<file path="config.mk">
export PLATFORM = ihp-sg13g2
export DESIGN_NAME = rr_stream_mux_2x1
export DESIGN_NICKNAME = d
export VERILOG_FILES = /design/src/rtl/rr_stream_mux_2x1_pkg.sv /design/src/rtl/rr_stream_mux_2x1_mux.sv /design/src/rtl/rr_stream_mux_2x1.sv
export SDC_FILE = /design/constraint.sdc
export NUM_CORES = 1
export LEC_CHECK = 0
export BUFFER_PORTS_ARGS = -buffer_cell sg13g2_buf_2
export CORE_AREA = 18 18 81 84
export DETAILED_ROUTE_END_ITERATION = 10
export DIE_AREA = 0 0 99 102
export SYNTH_ARGS = -nofsm -noshare
export SYNTH_HDL_FRONTEND = slang
export SYNTH_SLANG_ARGS = --single-unit
export TNS_END_PERCENT = 50
</file>
<file path="constraint.sdc">
create_clock -name clk -period 1.8 [get_ports clk]
set_input_delay 0.09 -clock clk [delete_from_list [all_inputs] [get_ports clk]]
set_output_delay 0.09 -clock clk [all_outputs]
set_load 0.005 [all_outputs]
</file>
<file path="src/rtl/rr_stream_mux_2x1_pkg.sv">
`default_nettype none
// ============================================================================
// Module   : rr_stream_mux_2x1_pkg
// Brief    : Shared state and source-index encodings for rr_stream_mux_2x1.
// Revision : 1.0
// ============================================================================
package rr_stream_mux_2x1_pkg;

    typedef enum logic [0:0] {
        ST_IDLE   = 1'b0,
        ST_LOCKED = 1'b1
    } state_e;

    localparam logic SRC0 = 1'b0;
    localparam logic SRC1 = 1'b1;

endpackage
`default_nettype wire

</file>
<file path="src/rtl/rr_stream_mux_2x1_mux.sv">
`default_nettype none
// ============================================================================
// Module   : mux_2x1_w
// Brief    : Generic WIDTH-bit combinational 2:1 mux, select by source index.
// Revision : 1.0
// ============================================================================
module mux_2x1_w
    import rr_stream_mux_2x1_pkg::*;
#(
    parameter int WIDTH = 9
) (
    input  logic             i_sel,
    input  logic [WIDTH-1:0] i_in0,
    input  logic [WIDTH-1:0] i_in1,
    output logic [WIDTH-1:0] o_y
);

    assign o_y = (i_sel == SRC1) ? i_in1 : i_in0;

endmodule
`default_nettype wire

</file>
<file path="src/rtl/rr_stream_mux_2x1.sv">
`default_nettype none
// ============================================================================
// Module   : rr_stream_mux_2x1
// Brief    : Two-input round-robin stream merge with packet lock and a
//            registered output stage.
// Revision : 1.0
// ============================================================================
module rr_stream_mux_2x1
    import rr_stream_mux_2x1_pkg::*;
#(
    parameter int WIDTH     = 8,
    parameter int FIRST_PRI = 0
) (
    input  logic             clk,
    input  logic             rst_n,

    input  logic             in0_valid,
    output logic             in0_ready,
    input  logic [WIDTH-1:0] in0_data,
    input  logic             in0_last,

    input  logic             in1_valid,
    output logic             in1_ready,
    input  logic [WIDTH-1:0] in1_data,
    input  logic             in1_last,

    output logic             out_valid,
    input  logic             out_ready,
    output logic [WIDTH-1:0] out_data,
    output logic             out_last,
    output logic             out_src
);

    localparam logic c_first_pri = (FIRST_PRI != 0) ? SRC1 : SRC0;

    state_e           r_state;
    logic             r_prio;
    logic             r_lock_src;
    logic             r_out_valid;
    logic [WIDTH-1:0] r_out_data;
    logic             r_out_last;
    logic             r_out_src;

    logic             w_ld;
    logic             w_sel;
    logic             w_sel_valid;
    logic             w_xfer;
    logic [WIDTH:0]   w_mux_y;
    logic             w_sel_last;

    assign w_ld = !r_out_valid || out_ready;

    // A held lock wins outright; otherwise an uncontested source is served
    // regardless of prio, and prio only breaks ties.
    always_comb begin
        w_sel = r_prio;
        if (r_state == ST_LOCKED) begin
            w_sel = r_lock_src;
        end else if (in0_valid && !in1_valid) begin
            w_sel = SRC0;
        end else if (in1_valid && !in0_valid) begin
            w_sel = SRC1;
        end
    end

    assign w_sel_valid = (w_sel == SRC1) ? in1_valid : in0_valid;
    assign w_xfer      = w_ld && w_sel_valid;
    assign in0_ready   = w_ld && (w_sel == SRC0);
    assign in1_ready   = w_ld && (w_sel == SRC1);

    mux_2x1_w #(
        .WIDTH (WIDTH + 1)
    ) u_mux (
        .i_sel (w_sel),
        .i_in0 ({in0_last, in0_data}),
        .i_in1 ({in1_last, in1_data}),
        .o_y   (w_mux_y)
    );

    assign w_sel_last = w_mux_y[WIDTH];

    always_ff @(posedge clk or negedge rst_n) begin
        if (!rst_n) begin
            r_state     <= ST_IDLE;
            r_prio      <= c_first_pri;
            r_lock_src  <= SRC0;
            r_out_valid <= 1'b0;
            r_out_data  <= '0;
            r_out_last  <= 1'b0;
            r_out_src   <= SRC0;
        end else if (w_xfer) begin
            r_out_valid <= 1'b1;
            r_out_data  <= w_mux_y[WIDTH-1:0];
            r_out_last  <= w_sel_last;
            r_out_src   <= w_sel;
            case (r_state)
                ST_IDLE: begin
                    if (!w_sel_last) begin
                        r_state    <= ST_LOCKED;
                        r_lock_src <= w_sel;
                    end else begin
                        r_prio <= ~w_sel;
                    end
                end
                ST_LOCKED: begin
                    if (w_sel_last) begin
                        r_state <= ST_IDLE;
                        r_prio  <= ~r_lock_src;
                    end
                end
                default: r_state <= ST_IDLE;
            endcase
        end else if (w_ld) begin
            r_out_valid <= 1'b0;
        end
    end

    assign out_valid = r_out_valid;
    assign out_data  = r_out_data;
    assign out_last  = r_out_last;
    assign out_src   = r_out_src;

endmodule
`default_nettype wire

</file>
==> results of run 1 <==
==> layer usage <==
layer	wire, um	GRT usage
Metal5	8	0
Metal2	1510	0.102
Metal4	23	0
Metal3	1240	0.0591
==> path summary, 6_finish.rpt <==
path,slack (ps),endpoint
max in group asynchronous,1360,out_data[1]
worst min-delay path,150,r_prio
worst max-delay path,420,out_data[4]
min in group clk,150,r_prio
worst max register to register,420,out_data[4]
worst min register to register,320,out_src
==> per-stage QoR <==
stage	util	cells	hold slack (ps)
after floorplan	-	72	187
after global placement	0.421	107	297
after detailed placement	0.421	107	298
after CTS	0.428	110	148
after global routing	0.428	110	144
final	0.428	110	149
==> state kept, by name, summed over array words and instances, names as in the netlist <==
register and flops:
r_lock_src 1, out_data 8, r_prio 1, r_state 1
out_src 1, out_valid 1, out_last 1
==> where the power goes <==
group	total (mW)	internal (mW)	switching [mW]
logic	0.450	0.272	0.178
registers	0.675	0.614	0.0610
clock network	0.0947	0.0336	0.0609
total	1.22	0.920	0.300
==> synthesized netlist by cell type <==
master | number | area, um2
mux2_2 | 4 | 79.8
nor2_2 | 1 | 10.9
nand2_1 | 3 | 21.8
nor4_1 | 1 | 10.9
inv_1 | 5 | 27.2
nor2b_1 | 1 | 9.07
buf_8 | 1 | 23.6
and2_1 | 1 | 9.07
buf_2 | 1 | 9.07
nand2b_1 | 2 | 18.1
or3_1 | 1 | 12.7
o21ai_1 | 8 | 72.6
dfrbpq_1 | 14 | 686
nor3_1 | 3 | 27.2
nor2_1 | 5 | 36.3
mux2_1 | 16 | 290
buf_4 | 1 | 14.5
a21oi_1 | 4 | 36.3
==> area by class of cell <==
cell class / count / area [um2] / area share
multi-input combinational: 50 / 635 / 0.370
timing repair buffer: 38 / 339 / 0.198
inverter: 5 / 27.2 / 0.0159
sequential: 14 / 686 / 0.400
clock buffer: 3 / 27.2 / 0.0159
==> cells by family (layout without fill, tap and decap cells) <==
group                  count (synthesis)  in the layout  synth area share
and+or+nand+nor                       18             18             0.112
buffers and inverters                  8             46            0.0533
muxes                                 20             20             0.265
DFF                                   14             14             0.492
AOI/OAI and AO/OA                     12             12            0.0780
==> critical path, cell delays in order, from the launching register on <==
cell and delay (ps):
dfrbpq_1 230, nor2_2 40, o21ai_1 220, mux2_2 220, buf_1 220, mux2_2 230, mux2_1 110
==> results.txt, run 1 <==
----------------------------------------------------
[Placement]
  Number of buffer cells added on primary ports ... 35
  Worst slack, placed ... ~440 ps
  Final RePlAce weighted congestion ... about 0.47
  Placement Cell Area ... 1690 um2
  Sum of net half-perimeters after detailed placement ... 2340 um

[STA]
  Post-route setup TNS ... 0 ps
  Clock period minus final worst setup slack ... 1380 ps
  Actual transition at the worst max-transition pin ... about 310 ps
  Count of final setup violators ... 0
  Pins over their fanout limit ... 0
  Maximum clock skew at final layout ... 2.60 ps
  Final period utilization ... 0.768
  Worst rel slew slack ... 0.875
  Top achievable clock speed ... ~720 MHz
  RSZ-0062 raised after global routing ... no
  Count of final hold-check violations ... 0
  Max-slew violation total from the final report ... 0
  Final WS setup ... approximately 420 ps

[Global routing]
  Total congestion overflow ... 0
  Pin count of the biggest net entering global routing ... 9
  Total track usage ... 0.0392
  Global-route wire length before repair ... 4360 um
  Initial antenna violation count ... 0
  Via count of the first global-routing pass ... 682

[Critical path]
  FF-to-FF path depth ... 6
  Critical path class ... reg -> reg
  Arrival time of the worst setup path ... 1450 ps
  Biggest fanout along the worst timing path ... 8
  Required time of the critical path ... 1870 ps
  Launching point of the worst reg2reg path ... r_prio
  Worst setup path start ... r_prio
  CP Launch Type ... flop
  Setup crit end kind ... flop

[Die]
  Die ar. ... 10,100 um2
  Std-Cell Core Area ... 4010 um2
  Placement Rows ... 17
  Number of tap cells inserted ... 0
  Die outline width ... just under 100 um
  Vertical extent of the die ... around 100 um
  Starting utilization of the core area ... 0.348
  Number of I/O pins ... 36

[Clock tree]
  Number of clock sinks ... 14
  Total setup buffers inserted after CTS ... 0
  Number of buffers created by CTS ... 3
  Count of instances resized after the clock tree is built ... 0
  Cts-stage hold buffer count ... 0
  Clock Path Buffers ... 2
  Clock slew at the register clock pins of the worst setup and hold paths ... 80 ps
  Clock latency at the later pin of the worst-skew pair ... 170 ps
  CTS tree ... built
  Clock H-tree levels ... 1
  Clock root cell ... buf_2

[Synth]
  Distinct cell type count of the synthesized netlist ... 18
  Post-synth net total ... between 90 and 100
  Warnings, synthesis ... 1
  Flip-flop and latch count after synthesis ... 14
  Post-synthesis sequential area ratio ... 0.492
  Post-Syn Area ... 1400 um2
  Synth Instances ... 72
  Average cell area after synthesis ... 19.4 um2

[Route]
  Post-DRT Antenna Nets ... 0
  Detailed-route vias per instance ... 5.65
  DRC violation total after the first TritonRoute iteration ... 21
  Total via count after detailed routing ... around 620
  Count of unresolved DRC violations after routing ... 0
  Routed length per placed instance ... 25.3 um
  Pre-antenna DRT Iters ... 4
  Total Wirelength ... 2790 um

[Layout]
  Final Instance Area ... 1710 um2
  Most frequent standard cell in the layout excluding fill and tap cells ... buf_2
  Total inserted antenna cells ... 0
  Most frequent cells in the layout ... 38 x buf_2, 16 x mux2_1, 14 x dfrbpq_1
  Number of nets in the layout ... roughly 140
  Layout overhead on the synthesized area ... 22.9%
  Fraction of layout cells with a size suffix above 1 ... 0.391
  Fill cells ... between 200 and 300

[Power]
  Overall power consumption ... approximately 1.2 mW
  Leakage dissipation ... 152 nW
  Cell area power density ... around 710 nW/um2
  Worst-case vdd ir drop ... approximately 0.0028 V

[Status]
  Outcome ... finished clean

[Run]
  Max Cap Viol ... 0

[Hold path]
  Worst min-delay path category ... in -> async

----------------------------------------------------
Note: power is estimated with default switching activity, not from simulation.
==> run 2: changes to the inputs <==
==> constraint.sdc (replaced) <==
create_clock -name clk -period 1.4 [get_ports clk]
set_input_delay 0.07 -clock clk [delete_from_list [all_inputs] [get_ports clk]]
set_output_delay 0.07 -clock clk [all_outputs]
set_load 0.005 [all_outputs]
==> results.txt, run 2 (synthesized netlist as in run 1, its figures left out) <==
----------------------------------------------------
[Critical path]
  Critical path class ... reg -> reg
  Biggest fanout along the worst timing path ... 8 (unchanged)
  Longest individual stage delay on the worst path ... 310 ps (+80 ps)
  CP Launch Type ... flop
  Arrival time of the worst setup path ... 1370 ps (-80 ps)
  Crit path cell chain ... nand2b_1 > a21oi_1 > nor3_1 > buf_4 > mux2_1
  Setup crit end kind ... flop
  Required time of the critical path ... 1470 ps (-400 ps)
  Critical-path cell with the highest stage delay ... nor3_1

[STA]
  Pins over their fanout limit ... 0 (unchanged)
  RSZ-0062 raised after global routing ... no
  Max-slew violation total from the final report ... 0 (unchanged)
  Count of final hold-check violations ... 0 (unchanged)
  Maximum clock skew at final layout ... 6.43 ps (+3.83 ps)
  Post-route setup TNS ... 0 ps (unchanged)
  Final period utilization ... 0.930 (+0.162)
  Actual transition at the worst max-transition pin ... 366 ps (+51.4 ps)
  Worst rel slew slack ... 0.854 (-0.0205)
  Count of final setup violators ... 0 (unchanged)
  Top achievable clock speed ... 768 MHz (+6.2%)
  Clock period minus final worst setup slack ... 1300 ps (-80.2 ps)
  Final WS setup ... 98.1 ps (-320 ps)

[Power]
  Worst-case vdd ir drop ... 0.00554 V (+97%)
  Sequential share of power ... 0.552 (about the same)
  Net Sw Power ... 0.393 mW (+31%)
  Clock network fraction of design power ... 0.076 (-0.002)
  Cell-internal power ... 1.19 mW (+30%)
  Combinational share of power ... 0.372 (+0.003)
  Leakage dissipation ... 150 nW (-1.0%)
  Cell area power density ... 917 nW/um2 (+29%)
  Switching power as a share of total power ... 0.248 (+0.00192)

[Placement]
  Placement Cell Area ... 1700 um2 (+0.97%)
  Sum of net half-perimeters after detailed placement ... 2430 um (+4.0%)
  Number of buffer cells added on primary ports ... 35 (unchanged)
  Placed instance count ... 108 (+0.93%)
  Worst slack, placed ... 98.9 ps (-342 ps)
  Final RePlAce weighted congestion ... 0.486 (+3.5%)

[Layout]
  Max FFs per register ... 8 (unchanged)
  Multi-input logic area ... 635 um2 (unchanged)
  Sequential standard cell area ... 686 um2 (unchanged)
  Count of non-filler cells in the finished layout ... 111 (+0.91%)
  Total inserted antenna cells ... 0 (unchanged)
  Fraction of layout cells with a size suffix above 1 ... 0.405 (+0.0145)
  Final Instance Area ... 1730 um2 (+0.95%)
  Number of nets in the layout ... 136 (+0.74%)
  Final core occ ... 0.432 (+0.00407)
  Fill cells ... 258 (+1.6%)
  Layout overhead on the synthesized area ... 24.1%
  Most frequent cells in the layout ... 39 x buf_2, 16 x mux2_1, 14 x dfrbpq_1
  Most frequent standard cell in the layout excluding fill and tap cells ... buf_2

[Die]
  Vertical extent of the die ... 102 um (unchanged)
  Number of I/O pins ... 36 (unchanged)
  Die ar. ... 10,100 um2 (unchanged)
  Std-Cell Core Area ... 4010 um2 (unchanged)
  Starting utilization of the core area ... 0.348 (unchanged)
  Placement Rows ... 17 (unchanged)
  Die outline width ... 99 um (unchanged)
  Number of tap cells inserted ... 0 (unchanged)

[Global routing]
  Initial antenna violation count ... 0 (unchanged)
  Total congestion overflow ... 0 (unchanged)
  Total track usage ... 0.0414 (+0.00219)
  Via count of the first global-routing pass ... 665 (-2.5%)
  Pin count of the biggest net entering global routing ... 9 (unchanged)
  Global-route wire length before repair ... 4460 um (+2.3%)

[Route]
  Pre-antenna DRT Iters ... 4 (unchanged)
  Routed length per placed instance ... 26.5 um (+4.6%)
  Detailed-route vias per instance ... 5.72 (+1.2%)
  Count of unresolved DRC violations after routing ... 0 (unchanged)
  Total Wirelength ... 2940 um (+5.6%)
  Post-DRT Antenna Nets ... 0 (unchanged)
  Total via count after detailed routing ... 635 (+2.1%)
  DRC violation total after the first TritonRoute iteration ... 24 (+14%)

[Clock tree]
  Number of clock sinks ... 14 (unchanged)
  Clock latency at the later pin of the worst-skew pair ... 180 ps (about the same)
  Clock H-tree levels ... 1 (unchanged)
  Count of instances resized after the clock tree is built ... 0 (unchanged)
  Number of buffers created by CTS ... 3 (unchanged)
  Cts-stage hold buffer count ... 0 (unchanged)
  Clock slew at the register clock pins of the worst setup and hold paths ... 80 ps (about the same)
  Total setup buffers inserted after CTS ... 0 (unchanged)
  Clock Path Buffers ... 2 (unchanged)
  CTS tree ... built
  Clock root cell ... buf_2

[Hold path]
  Worst min-delay path category ... in -> async

[Status]
  Outcome ... finished clean

[Run]
  Max Cap Viol ... 0 (unchanged)

----------------------------------------------------
## run 2: worst paths after layout
path,start,end,slack (ps),cells past startpoint
hold reg to reg,out_src,out_src,320,2
hold / removal,rst_n,r_lock_src,130,1
setup reg to reg,r_lock_src,out_data[3],100,5
min in group clk,in1_last,r_lock_src,130,4
max in group asynchronous,rst_n,out_data[3],960,2
setup / recovery,r_lock_src,out_data[3],100,5
## run 2: cell type report
| type | count | area share |
|---|---|---|
| Clock buffer | 3 | 0.0157 |
| Inverter | 5 | 0.0157 |
| Multi-Input combinational cell | 50 | 0.367 |
| Sequential cell | 14 | 0.396 |
| Timing Repair Buffer | 39 | 0.205 |
## run 2: stage by stage
step / power (mW) / hold slack, ps
after floorplan: 1.28 / 167
after global placement: 1.47 / 300
after detailed placement: 1.49 / 307
after CTS: 1.61 / 126
after global routing: 1.68 / 120
final: 1.59 / 129
## run 2: power by group through the flow
stage / clock, mW / combinational [mW] / sequential [mW]
2_1_floorplan: 0 / 0.419 / 0.861
3_3_place_gp: 0 / 0.591 / 0.882
3_5_place_dp: 0 / 0.598 / 0.891
4_1_cts: 0.126 / 0.604 / 0.877
5_1_grt: 0.142 / 0.649 / 0.891
6_report: 0.121 / 0.590 / 0.876
## run 2: metal layers
| metal | up-vias | part of all wire | GRT usage | wire length (um) |
|---|---|---|---|---|
| Metal5 | - | 0 | 0 | 0 |
| Metal4 | 0 | 0.00068 | 0 | 2 |
| Metal3 | 2 | 0.45 | 0.0609 | 1330 |
| Metal2 | 291 | 0.55 | 0.110 | 1610 |
| Metal1 | 342 | - | - | - |
## run 2: worst max-delay path: cells and delay by family, from the launching register on
kind | cells | cell delay [ps]
AOI/OAI and AO/OA | 1 | 90
buffers and inverters | 1 | 240
and+or+nand+nor | 2 | 420
muxes | 1 | 170
DFF | 1 | 270
